File: src/rtl/apb_master.sv
// APB master: accepts one host request at a time and runs it as an APB
// SETUP/ACCESS transfer, returning a single-cycle completion pulse.
module apb_master #(
  parameter int ADDR_WIDTH = 32,
  parameter int DATA_WIDTH = 32,
  parameter int TIMEOUT    = 255
) (
  input  logic                  pclk,
  input  logic                  preset,
  // host request
  input  logic                  req_valid,
  output logic                  req_ready,
  input  logic [ADDR_WIDTH-1:0] req_addr,
  input  logic [DATA_WIDTH-1:0] req_wdata,
  input  logic                  req_write,
  input  logic [3:0]            req_stb,
  // host response
  output logic                  resp_valid,
  output logic [DATA_WIDTH-1:0] resp_rdata,
  output logic                  resp_err,
  // APB
  output logic [ADDR_WIDTH-1:0] paddr,
  output logic [DATA_WIDTH-1:0] pdata,
  input  logic [DATA_WIDTH-1:0] prdata,
  output logic                  psel,
  output logic                  penable,
  output logic                  pwrite,
  output logic [3:0]            pstb,
  input  logic                  pready,
  input  logic                  perr
);

  localparam int CW = (TIMEOUT > 0) ? $clog2(TIMEOUT + 1) : 1;

  typedef enum logic [1:0] {
    IDLE   = 2'd0,
    SETUP  = 2'd1,
    ACCESS = 2'd2
  } state_t;

  typedef struct packed {
    logic [ADDR_WIDTH-1:0] addr;
    logic [DATA_WIDTH-1:0] wdata;
    logic                  write;
    logic [3:0]            stb;
  } apb_req_t;

  typedef struct packed {
    logic                  valid;
    logic                  err;
    logic [DATA_WIDTH-1:0] rdata;
  } apb_resp_t;

  state_t    state, state_nxt;
  apb_req_t  req_q;
  apb_resp_t resp_q;
  logic [CW-1:0] wait_cnt;
  logic accept, xfer_done, xfer_tmo;

  // Handshake and APB control are pure decodes of the state register.
  assign req_ready = (state == IDLE);
  assign psel      = (state != IDLE);
  assign penable   = (state == ACCESS);

  assign accept    = req_ready & req_valid;
  assign xfer_done = (state == ACCESS) & pready;
  assign xfer_tmo  = (TIMEOUT != 0) && (state == ACCESS) && !pready &&
                     (wait_cnt == CW'(TIMEOUT));

  always_comb begin
    state_nxt = state;
    case (state)
      IDLE:    if (accept) state_nxt = SETUP;
      SETUP:   state_nxt = ACCESS;
      ACCESS:  if (xfer_done || xfer_tmo) state_nxt = IDLE;
      default: state_nxt = IDLE;
    endcase
  end

  always_ff @(posedge pclk) begin
    if (preset) state <= IDLE;
    else        state <= state_nxt;
  end

  // Request fields stay frozen from accept until the next accept, so the bus
  // is stable across the whole transfer and parked on the last value in IDLE.
  always_ff @(posedge pclk) begin
    if (preset) begin
      req_q    <= '0;
      resp_q   <= '0;
      wait_cnt <= '0;
    end else begin
      resp_q.valid <= xfer_done | xfer_tmo;
      resp_q.err   <= xfer_tmo | (xfer_done & perr);
      resp_q.rdata <= (xfer_done && !req_q.write && !perr) ? prdata : '0;
      if (accept) begin
        req_q.addr  <= req_addr;
        req_q.wdata <= req_wdata;
        req_q.write <= req_write;
        req_q.stb   <= req_stb;
        wait_cnt    <= '0;
      end else if (state == ACCESS && !pready && wait_cnt != {CW{1'b1}}) begin
        // saturate rather than wrap so a disabled timeout never aliases
        wait_cnt <= wait_cnt + CW'(1);
      end
    end
  end

  assign paddr      = req_q.addr;
  assign pdata      = req_q.wdata;
  assign pwrite     = req_q.write;
  assign pstb       = req_q.stb;
  assign resp_valid = resp_q.valid;
  assign resp_err   = resp_q.err;
  assign resp_rdata = resp_q.rdata;

endmodule

File: config.mk
export PLATFORM = asap7
export DESIGN_NAME = apb_master
export DESIGN_NICKNAME = d
export VERILOG_FILES = /design/src/rtl/apb_master.sv
export SDC_FILE = /design/constraint.sdc
export NUM_CORES = 1
export LEC_CHECK = 0
export BUFFER_PORTS_ARGS = -buffer_cell BUFx4_ASAP7_75t_R
export CORE_ASPECT_RATIO = 0.5
export CORE_MARGIN = 1.2
export CORE_UTILIZATION = 51
export CORNER = BC
export CTS_CLUSTER_DIAMETER = 5
export DETAILED_ROUTE_END_ITERATION = 10
export GPL_TIMING_DRIVEN = 0
export PLACE_DENSITY = 0.88
export RECOVER_POWER = 50
export SLEW_MARGIN = 20
export SYNTH_ARGS = -nofsm -noshare
export SYNTH_HDL_FRONTEND = slang
export SYNTH_SLANG_ARGS = --single-unit
File: constraint.sdc
# times in ps, capacitances in fF
create_clock -name pclk -period 270 [get_ports pclk]
set_clock_uncertainty 20 [all_clocks]
set_input_delay 40.5 -clock pclk [delete_from_list [all_inputs] [get_ports pclk]]
set_output_delay 40.5 -clock pclk [all_outputs]
set_load 0.5 [all_outputs]
Word level (Yosys, flattened, before mapping)
Index checks and enable logic that the tools add are counted.

operators by class
  multiplexer cells = 3
  eq/ne operators = 6
  add/sub/neg operators = 1
  reduce and logical (&&, ||, !) cells = 14
  bitwise operators = 6

operator list
  kind                   count
  $add A8 B1 Y8 const B  1
  $eq A8 B8 Y1 const B   1
  $ne A8 B8 Y1 const B   1
  $pmux W2 S3            1
  $logic_and A1 B1 Y1    5
  $mux W2                2
  $ne A2 B1 Y1 const B   2
  $reduce_or A2 Y1       2
  $and A1 B1 Y1          3
  $logic_not A1 Y1       3
  $eq A2 B1 Y1 const B   1
  $eq A2 B2 Y1 const B   1
  $logic_not A2 Y1       1
  $or A1 B1 Y1           2
  $reduce_and A2 Y1      1
  $reduce_bool A2 Y1     1
  $logic_or A1 B1 Y1     1
  $not A1 Y1             1

storage, ports and cells
  register bits after elaboration = 113
  word-level logic and storage cells = 39
  bits of input ports = 106
  output and inout port bits = 106

Longest topological paths before layout
Gate-level depths: netlist of the first run.

  word-level depth = 6
  depth in mapped cells = 6
  mapped depth without buffers = 4

Worst setup path after synthesis of the first run
Ideal clock, no wire load.

  path kind = reg-to-reg
  start point = register state[1]
  end point = register resp_q, in the netlist resp_rdata[10]
  arrival time = 154.5 ps
  period minus slack after synthesis = 189.5 ps
  buffers on the path = 1
  data required time = 235.0 ps
  stages on the path, launching flop included = 6
  path slack = 80.5 ps
  setup time = 15.0 ps
  path through = DFFHQNx1 -> INVx2 -> AND3x1 -> AND4x1 -> BUFx3 -> AND2x2

between the ends
  cells in the longest elaborated chain, start to end = 6

ends and longest elaborated chain
  item                               RTL line  source
  start: declaration                 54        state_t state, state_nxt;
  start signal: assignment           82        else state <= state_nxt;
  $eq A2 B2 Y1                       66        assign xfer_done = (state == ACCESS) & pready;
  $and A1 B1 Y1                      66
  $logic_and A1 B1 Y1 (2 in a row)   95        resp_q.rdata <= (xfer_done && !req_q.write && !perr) ? prdata : '0;
  $not A1 Y1 (no source line)        n/a
  $reduce_or A2 Y1 (no source line)  n/a
  end: declaration                   56        apb_resp_t resp_q;

Every way passes these cells.
A chain may end at the register's enable or synchronous reset.

Worst setup path in the final report of the first run
  start point = register state[1]
  end point = output port penable

between the ends
  cells in the longest elaborated chain, start to end = 1

ends and longest elaborated chain
  item              RTL line  source
  $eq A2 B2 Y1      63        assign penable = (state == ACCESS);
  end: declaration  26        output logic penable,

Every way passes these cells.

==> results of run 1 <==
cell families after synthesis:
group | count (synthesis) | synth area share
and+or+nand+nor | 67 | 0.1125
DFF | 113 | 0.5856
buffers and inverters | 130 | 0.1182
AOI/OAI and AO/OA | 79 | 0.1837
routing by layer:
metal | global-route usage | vias up | share of wire
M1 | - | 2102 | -
M2 | 0.2246 | 3082 | 0.28
M3 | 0.2600 | 678 | 0.50
M4 | 0.06148 | 204 | 0.12
M5 | 0.07379 | 2 | 0.088
M6 | 0 | 2 | 0.00043
M7 | 0 | - | 0.00086
placed cells by master (no fill, tap or decap), types with 2 or more instances in the layout:
cell / instances
AO22x1: 57
OA21x2: 2
AND3x1: 3
BUFx12: 2
OR3x1: 7
AO22x2: 12
AND3x2: 5
NOR2x1: 2
BUFx4: 212
BUFx6f: 4
OR4x1: 6
BUFx2: 221
NAND2x1: 3
INVx3: 5
DFFHQNx1: 113
BUFx24: 2
OAI21x1: 5
INVx1: 111
BUFx10: 16
AND2x2: 35
BUFx3: 3
flip-flops by register name (all words and copies together), names as in the netlist:
register    count
pwrite          1
state           2
resp_err        1
resp_valid      1
paddr          32
pstb            4
wait_cnt        8
pdata          32
resp_rdata     32
where the power goes:
part	total [mW]	switching, mW	internal, mW	leakage [nW]
Sequential	0.690	0.0132	0.677	18.5
Clock	0.824	0.292	0.532	5.12
Combinational	0.272	0.0961	0.176	39.9
Total	1.79	0.401	1.38	63.5
metrics by stage:
| stage | hold slack [ps] | instance area [sq um] | power (mW) | util |
|---|---|---|---|---|
| floorplan | 22.37 | 56.26 | 0.7751 | - |
| finish | 1.198 | 99.76 | 1.786 | 0.9604 |
| global route | -0.9415 | 99.76 | 1.811 | 0.9604 |
| global placement | 22.94 | 79.32 | 0.8935 | 0.7636 |
| detailed placement | 22.95 | 79.32 | 0.8960 | 0.7636 |
| CTS | -20.22 | 94.89 | 1.734 | 0.9135 |
worst max-delay path: stages, from the launching register on:
cell and delay, ps:
DFFHQNx1 54, INVx1 20, AND2x2 20, BUFx4 17
worst paths after layout:
check | start | end | slack [ps] | depth (start not counted)
worst max-delay path | state[1] | penable | 37 | 3
worst min-delay path | req_wdata[7] | pdata[7] | 1 | 4
worst max register to register | state[1] | resp_rdata[5] | 57 | 5
worst min register to register | paddr[25] | paddr[25] | 26 | 2
cell type report:
| cell class | instances | share of cell area |
|---|---|---|
| buffer | 19 | 0.01725 |
| timing repair buffer | 417 | 0.3664 |
| multi-input combinational | 146 | 0.1669 |
| inverter | 111 | 0.04867 |
| sequential | 113 | 0.3303 |
| tap | 52 | 0.01520 |
| clock buffer | 25 | 0.05057 |
| clock inverter | 6 | 0.004677 |
timing repair:
item                      in CTS  in global routing
gates resized for setup        0                  0
hold endpoints to repair     104                 35
hold buffers                 138                 68
==> flow_metrics.py, run 1 <==
metrics = {
    "routing": {
        "dr.pass1.iters": 4,
        "first_iter_violations": 59,
        "dr_wl_m4_um": 291,
        "wl_per_cell_um": 2.622,
        "wl_um": 2331,
        "routed_via_density": 6.828,
        "route.m3.wl_um": 1171,
        "vias": 6070,
        "wl_m2_um": 659,
        "drcViolationCount": 0,
        "drtAntennaViolNets": 0,
    },
    "final_layout": {
        "multi_input_area_sq_um": 16.65,
        "diodes": 0,
        "area_delta_synth_final_pct": 77.30,
        "drive_above_1_share": 0.6272,
        "nets": 931,
        "fin_cells": 889,
        "n_fill_cell": 198,
        "register_area_sq_um": 32.95,
    },
    "die": {
        "fp-row-count": 26,
        "coreArea_sq_um": 103.9,
        "die_x_um": 17.25,
        "start_util": 0.5417,
        "die_area_sq_um": 169.6,
        "io_pins": 212,
        "die_h_um": 9.827,
    },
    "placed_design": {
        "dp.final_hpwl_um": 1047,
        "place_ws_ps": 65.85,
        "dp_cells": 652,
        "io_buffer_count": 211,
        "routabilityCongestion": 0.5486,
    },
    "logic_synthesis": {
        "ys_top_cells_by_count": "DFFHQNx1, INVx1, AO22x1",
        "avgSynthCellArea_sq_um": 0.1446,
        "ys_types": 27,
        "synth_area_sq_um": 56.26,
        "synth.largest_area_cell": "DFFHQNx1",
        "synth_fp_nets": 495,
        "ys_async_sr_fraction": 0,
        "synth_ff_type": "DFFHQNx1",
        "yosysMostFrequentCell": "DFFHQNx1",
        "ys_warn_count": 1,
        "synth_top_area_share": 0.5856,
        "ys_seq_area_frac": 0.5856,
        "ys_seq_elements": 113,
        "syn_inst": 389,
        "netlist_top_cells_area": "DFFHQNx1, AO22x1, INVx1",
    },
    "clocking": {
        "htree_levels": 4,
        "clk_latency_ps": 61,
        "cts_tree": "done",
        "cts_setup_buffers": 0,
        "clock_path_buffers": 2,
        "cts_buffers": 17,
        "clkTransAtPathRegs_ps": 11,
        "cts_sinks": 113,
        "root_buffer": "BUFx4",
    },
    "timing": {
        "finalHoldViolations": 0,
        "maxSlewHeadroom": 0.8541,
        "fin_crit_sh": 0.8639,
        "fmax_mhz": 4287,
        "finalSetupViolCount": 0,
        "rsz0062_at_grt": "no",
        "fin_ws_ps": 36.75,
        "worst_pin_slew_ps": 46.70,
        "setup-tns-final_ps": 0,
        "fin_crit_ps": 233.3,
        "drv_slew": 0,
    },
    "worst_setup_path": {
        "worstPathMaxFanout": 6,
        "worstPathRequired_ps": 210,
        "arrival_ps": 173,
        "path_class": "reg2out",
        "start_kind": "register",
        "setup.worst_path.end_class": "primary output",
    },
    "global_routing": {
        "grt_pass1_wl_um": 2709,
        "overflow": 0,
        "track_usage": 0.1264,
        "grt_max_degree": 17,
        "grt_pass1_vias": 5228,
    },
    "pwr": {
        "ir_worst_vdd_v": 0.008334,
        "power.leakage_nw": 63.52,
        "power_density_nw_per_um2": 17900,
    },
    "worst_hold_path": {
        "hp-class": "in2reg",
    },
    "run_status": {
        "status": "completed",
    },
    "run": {
        "cap_violations": 0,
    },
}
No activity file was read; power rests on OpenSTA's default activity.
==> run 2: changes to the inputs <==
BUFFER_PORTS_ARGS = -buffer_cell BUFx2_ASAP7_75t_R   (was -buffer_cell BUFx4_ASAP7_75t_R)
==> run 2 against run 1 <==
Net effect: setup slack gained 2.0 ps; design area is 1.3% higher; maximum frequency rose by 0.85%; total power increased by 2.9%; flip-flop and latch count did not move; worst hold slack lost 18 ps; the run now ends with negative hold slack unresolved; cell count up 11%; first-iteration DRC count is 25% higher; count of clock-buffer cells in the layout is 2 higher.
==> flow_metrics.py, run 2 (synthesized netlist as in run 1, its figures left out) <==
metrics = {
    "run_status": {
        "status": "complete, but fails checks",
        "violations": "negative hold slack",
    },
    "worst_setup_path": {
        "ff2ff_setup_slack_ps": 39,
        "path_class": "reg2reg",
        "start_kind": "register",
        "cp_slowest_cell": "DFFHQNx1",
        "cpMostUsedCell": "BUFx2",
        "arrival_ps": 262,
        "cpPeakStageDelay_ps": 55,
        "worstPathRequired_ps": 300,
        "worstPathMaxFanout": 10,
        "rr_endpoint": "paddr[29]",
        "critPathTopFamily": "buffers and inverters",
        "cp_num_buf_inv": 4,
        "setup.worst_path.end_class": "register",
        "timing.rr.start": "state[1]",
        "crit_chain": "NAND2x2 > INVx4 > AOI21x1 > BUFx2 > BUFx2 > AO22x2 > BUFx2",
        "r2r_cells": 7,
    },
    "pwr": {
        "ir_worst_vdd_v": 0.008541,
        "power.leakage_nw": 62.71,
        "total_power_mw": 1.837,
        "power_density_nw_per_um2": 18190,
    },
    "die": {
        "fp-row-count": 26,
        "die_h_um": 9.827,
        "io_pins": 212,
        "die_x_um": 17.25,
        "start_util": 0.5417,
        "die_area_sq_um": 169.6,
        "coreArea_sq_um": 103.9,
    },
    "routing": {
        "wl_per_cell_um": 2.583,
        "drtAntennaViolNets": 0,
        "first_iter_violations": 74,
        "vias": 6655,
        "drcViolationCount": 0,
        "routed_via_density": 6.749,
        "dr.pass1.iters": 4,
        "wl_um": 2547,
    },
    "final_layout": {
        "diodes": 0,
        "fin_cells": 986,
        "stdcell_area_sq_um": 101.0,
        "layout_common_cells": "BUFx2, DFFHQNx1, INVx1, AO22x1, AND2x2",
        "nets": 1028,
        "drive_above_1_share": 0.6692,
        "area_delta_synth_final_pct": 79.53,
        "layout_commonest_cell": "BUFx2",
    },
    "global_routing": {
        "grt_pass1_vias": 5174,
        "overflow": 0,
        "track_usage": 0.1154,
        "grt_pass1_wl_um": 2497,
        "grt_max_degree": 17,
    },
    "clocking": {
        "cts_buffers": 17,
        "clock_path_buffers": 2,
        "clk_latency_ps": 61,
        "cts_sinks": 113,
        "cts_tree": "done",
        "root_buffer": "BUFx4",
        "htree_levels": 4,
        "clkTransAtPathRegs_ps": 10,
    },
    "timing": {
        "fin_crit_ps": 231.3,
        "worst_pin_slew_ps": 50.69,
        "finalSetupViolCount": 0,
        "fin_crit_sh": 0.8566,
        "finalHoldViolations": 3,
        "fmax_mhz": 4324,
        "hold-worst-slack_ps": -17.26,
        "setup-tns-final_ps": 0,
        "maxSlewHeadroom": 0.8416,
        "rsz0062_at_grt": "no",
        "drv_slew": 0,
    },
    "placed_design": {
        "placed_area_sq_um": 73.16,
        "routabilityCongestion": 0.5562,
        "io_buffer_count": 211,
        "dp.final_hpwl_um": 1031,
        "dp_cells": 652,
    },
    "worst_hold_path": {
        "holdCritStartpoint": "preset",
        "whs_path_depth": 3,
        "hp-class": "in2reg",
        "whs_endpoint": "state[1]",
    },
    "run": {
        "cap_violations": 0,
    },
}
[run 2: worst min-delay path: cells and delay by family]
kind | cells | cell delay [ps]
buf+inv | 2 | 20
simple gates | 1 | 12
[run 2: power breakdown]
part,switching (mW),internal [mW]
clock,0.298,0.585
sequential,0.0145,0.677
combinational,0.106,0.156
[run 2: stage by stage]
step	utilization	hold WS [ps]	setup WS, ps
final	0.9725	-17.26	38.71
after global routing	0.9725	-18.36	38.16
after CTS	0.8582	-26.62	50.72
after detailed placement	0.7044	23.06	66.68
after global placement	0.7044	23.03	68.39
after floorplan	-	22.37	80.53
[run 2: what timing repair did]
action / CTS / global route
hold buffers: 138 / 165
resized for setup: 0 / 0
hold endpoints to repair: 105 / 59
setup buffers: 0 / 0
[run 2: worst max-delay path by stage]
stage / end / cells past startpoint / startpoint
floorplan: resp_rdata[10] / 5 / state[1]
global placement: resp_rdata[31] / 5 / state[1]
detailed placement: resp_rdata[10] / 5 / state[1]
CTS: penable / 3 / state[1]
global route: paddr[29] / 7 / state[1]
finish: paddr[29] / 7 / state[1]
[run 2: cell type report]
cell class,count,area [sq um]
tap,52,1.516
multi-input combinational,146,16.66
clock inverter,4,0.3208
timing repair buffer,514,37.47
fill,138,2.858
clock buffer,27,5.599
sequential,113,32.95
buffer,19,1.575
inverter,111,4.913
[run 2: per-layer routing]
metal  vias up  GRT usage  wire, um
M3         779     0.2384      1296
M7           -          0         4
M2        3342     0.2054       686
M6           2          0         1
M5           4    0.05869       246
M1        2296          -         -
M4         232    0.06239       312
==> run 3: changes to the inputs <==
PLACE_DENSITY = default   (was 0.88)
PLACE_DENSITY_LB_ADDON = 0.05   (was default)
==> run 3 against run 2 <==
Net effect: the run still ends with negative hold slack unresolved; setup slack better by 5.0 ps; combinational power about the same; cell count unchanged; sequential share of layout area about the same; flip-flop and latch count unchanged; maximum frequency up 2.2%.
==> flow_metrics.py, run 3 (synthesized netlist as in run 1, its figures left out) <==
metrics = {
    "run_status": {
        "status": "complete, but fails checks",
        "violations": "negative hold slack",
    },
    "routing": {
        "route.m3.wl_um": 1289,
        "wl_per_cell_um": 2.616,
        "first_iter_violations": 104,
        "dr.pass1.iters": 4,
        "drcViolationCount": 0,
        "wl_um": 2579,
        "wl_m2_um": 727,
        "routed_via_density": 6.784,
        "drtAntennaViolNets": 0,
        "vias": 6689,
        "dr_wl_m4_um": 374,
    },
    "die": {
        "coreArea_sq_um": 103.9,
        "die_area_sq_um": 169.6,
        "die_x_um": 17.25,
        "start_util": 0.5417,
        "die_h_um": 9.827,
        "io_pins": 212,
        "fp-row-count": 26,
    },
    "final_layout": {
        "layout_common_cells": "BUFx2, DFFHQNx1, INVx1, AO22x1, AND2x2",
        "fin_cells": 986,
        "register_area_sq_um": 32.95,
        "final_util": 0.9739,
        "diodes": 0,
        "layout_commonest_cell": "BUFx2",
        "nets": 1028,
        "drive_above_1_share": 0.6692,
        "multi_input_area_sq_um": 16.66,
        "n_fill_cell": 134,
        "area_delta_synth_final_pct": 79.79,
    },
    "timing": {
        "maxSlewHeadroom": 0.8295,
        "fin_crit_ps": 226.3,
        "finalSetupViolCount": 0,
        "fin_ws_ps": 43.73,
        "worst_pin_slew_ps": 54.57,
        "hold-worst-slack_ps": -17.85,
        "fmax_mhz": 4420,
        "setup-tns-final_ps": 0,
        "drv_slew": 0,
        "rsz0062_at_grt": "no",
        "finalHoldViolations": 3,
        "fin_crit_sh": 0.8380,
    },
    "worst_setup_path": {
        "arrival_ps": 258,
        "cp_slowest_cell": "DFFHQNx1",
        "worstSetupStartpoint": "state[1]",
        "worstPathRequired_ps": 301,
        "critPathTopFamily": "simple AND/OR/NAND/NOR gates",
        "path_class": "reg2reg",
        "crit_chain": "INVx2 > AND3x1 > AND4x1 > BUFx3 > AND2x2 > BUFx2",
        "start_kind": "register",
        "setup.worst_path.end_class": "register",
        "worstPathMaxFanout": 10,
        "cp_num_buf_inv": 3,
        "cpPeakStageDelay_ps": 57,
        "timing.rr.start": "state[1]",
    },
    "global_routing": {
        "grt_pass1_wl_um": 2593,
        "overflow": 0,
        "grt_pass1_vias": 4999,
        "track_usage": 0.1223,
        "grt_max_degree": 17,
    },
    "pwr": {
        "p_sw_mw": 0.4186,
        "seq_power_share": 0.374,
        "power.leakage_nw": 62.89,
        "ir_worst_vdd_v": 0.01011,
        "sw_frac_of_total": 0.2263,
        "pwr-share-comb": 0.142,
        "intPower_mw": 1.431,
        "power_density_nw_per_um2": 18290,
        "clkPwrFrac": 0.485,
    },
    "placed_design": {
        "io_buffer_count": 211,
        "dp.final_hpwl_um": 1027,
        "place_ws_ps": 67.93,
        "dp_cells": 652,
        "routabilityCongestion": 0.5484,
    },
    "clocking": {
        "clkTransAtPathRegs_ps": 11,
        "cts_buffers": 17,
        "root_buffer": "BUFx4",
        "cts_tree": "done",
        "clk_latency_ps": 61,
        "clock_path_buffers": 2,
        "cts_resized": 0,
        "cts_sinks": 113,
        "htree_levels": 4,
        "cts_setup_buffers": 0,
    },
    "run": {
        "cap_violations": 0,
    },
    "worst_hold_path": {
        "holdCritStartpoint": "preset",
        "hp-class": "in2reg",
    },
}
-- run 3: final cells by class --
cell class	count	share of cell area
inverters	111	0.04857
well taps	52	0.01499
clock inverters	4	0.003171
flip-flops and latches	113	0.3257
multi-input cells	146	0.1647
repair buffers	514	0.3704
clock buffers	27	0.05607
plain buffers	19	0.01629
-- run 3: layer usage --
| layer | part of all wire | track usage |
|---|---|---|
| M3 | 0.50 | 0.2395 |
| M7 | 0 | 0 |
| M6 | 0 | 0 |
| M2 | 0.28 | 0.2322 |
| M4 | 0.15 | 0.07423 |
| M5 | 0.073 | 0.05480 |
-- run 3: worst min-delay path: stages --
cell and delay, ps:
BUFx2 12, INVx1 9, AND3x1 12
-- run 3: timing repair --
| item | in CTS | in global routing |
|---|---|---|
| endpoints found under the hold margin | 105 | 59 |
| hold buffers | 138 | 165 |
| setup endpoints to repair | 0 | 0 |
-- run 3: path summary, 6_finish.rpt --
| check | to | slack (ps) | cells after the start |
|---|---|---|---|
| worst max-delay path | resp_rdata[29] | 44 | 6 |
| worst min-delay path | state[1] | -18 | 3 |
| worst max register to register | resp_rdata[29] | 44 | 6 |
| worst min register to register | wait_cnt[3] | 33 | 2 |
-- run 3: per-stage QoR --
step	hold WS, ps	instance area (sq um)	power, mW
after floorplan	22.37	56.26	0.7751
after CTS	-26.89	89.22	1.750
final	-17.85	101.2	1.850
after detailed placement	22.94	73.16	0.8539
after global placement	22.91	73.16	0.8525
after global routing	-19.97	101.2	1.872
-- run 3: power groups by stage --
stage / registers [mW] / logic (mW) / clock network (mW)
after detailed placement: 0.705 / 0.149 / 0
after floorplan: 0.704 / 0.0706 / 0
final: 0.691 / 0.262 / 0.897
after global routing: 0.691 / 0.269 / 0.912
after CTS: 0.688 / 0.187 / 0.876
after global placement: 0.705 / 0.147 / 0
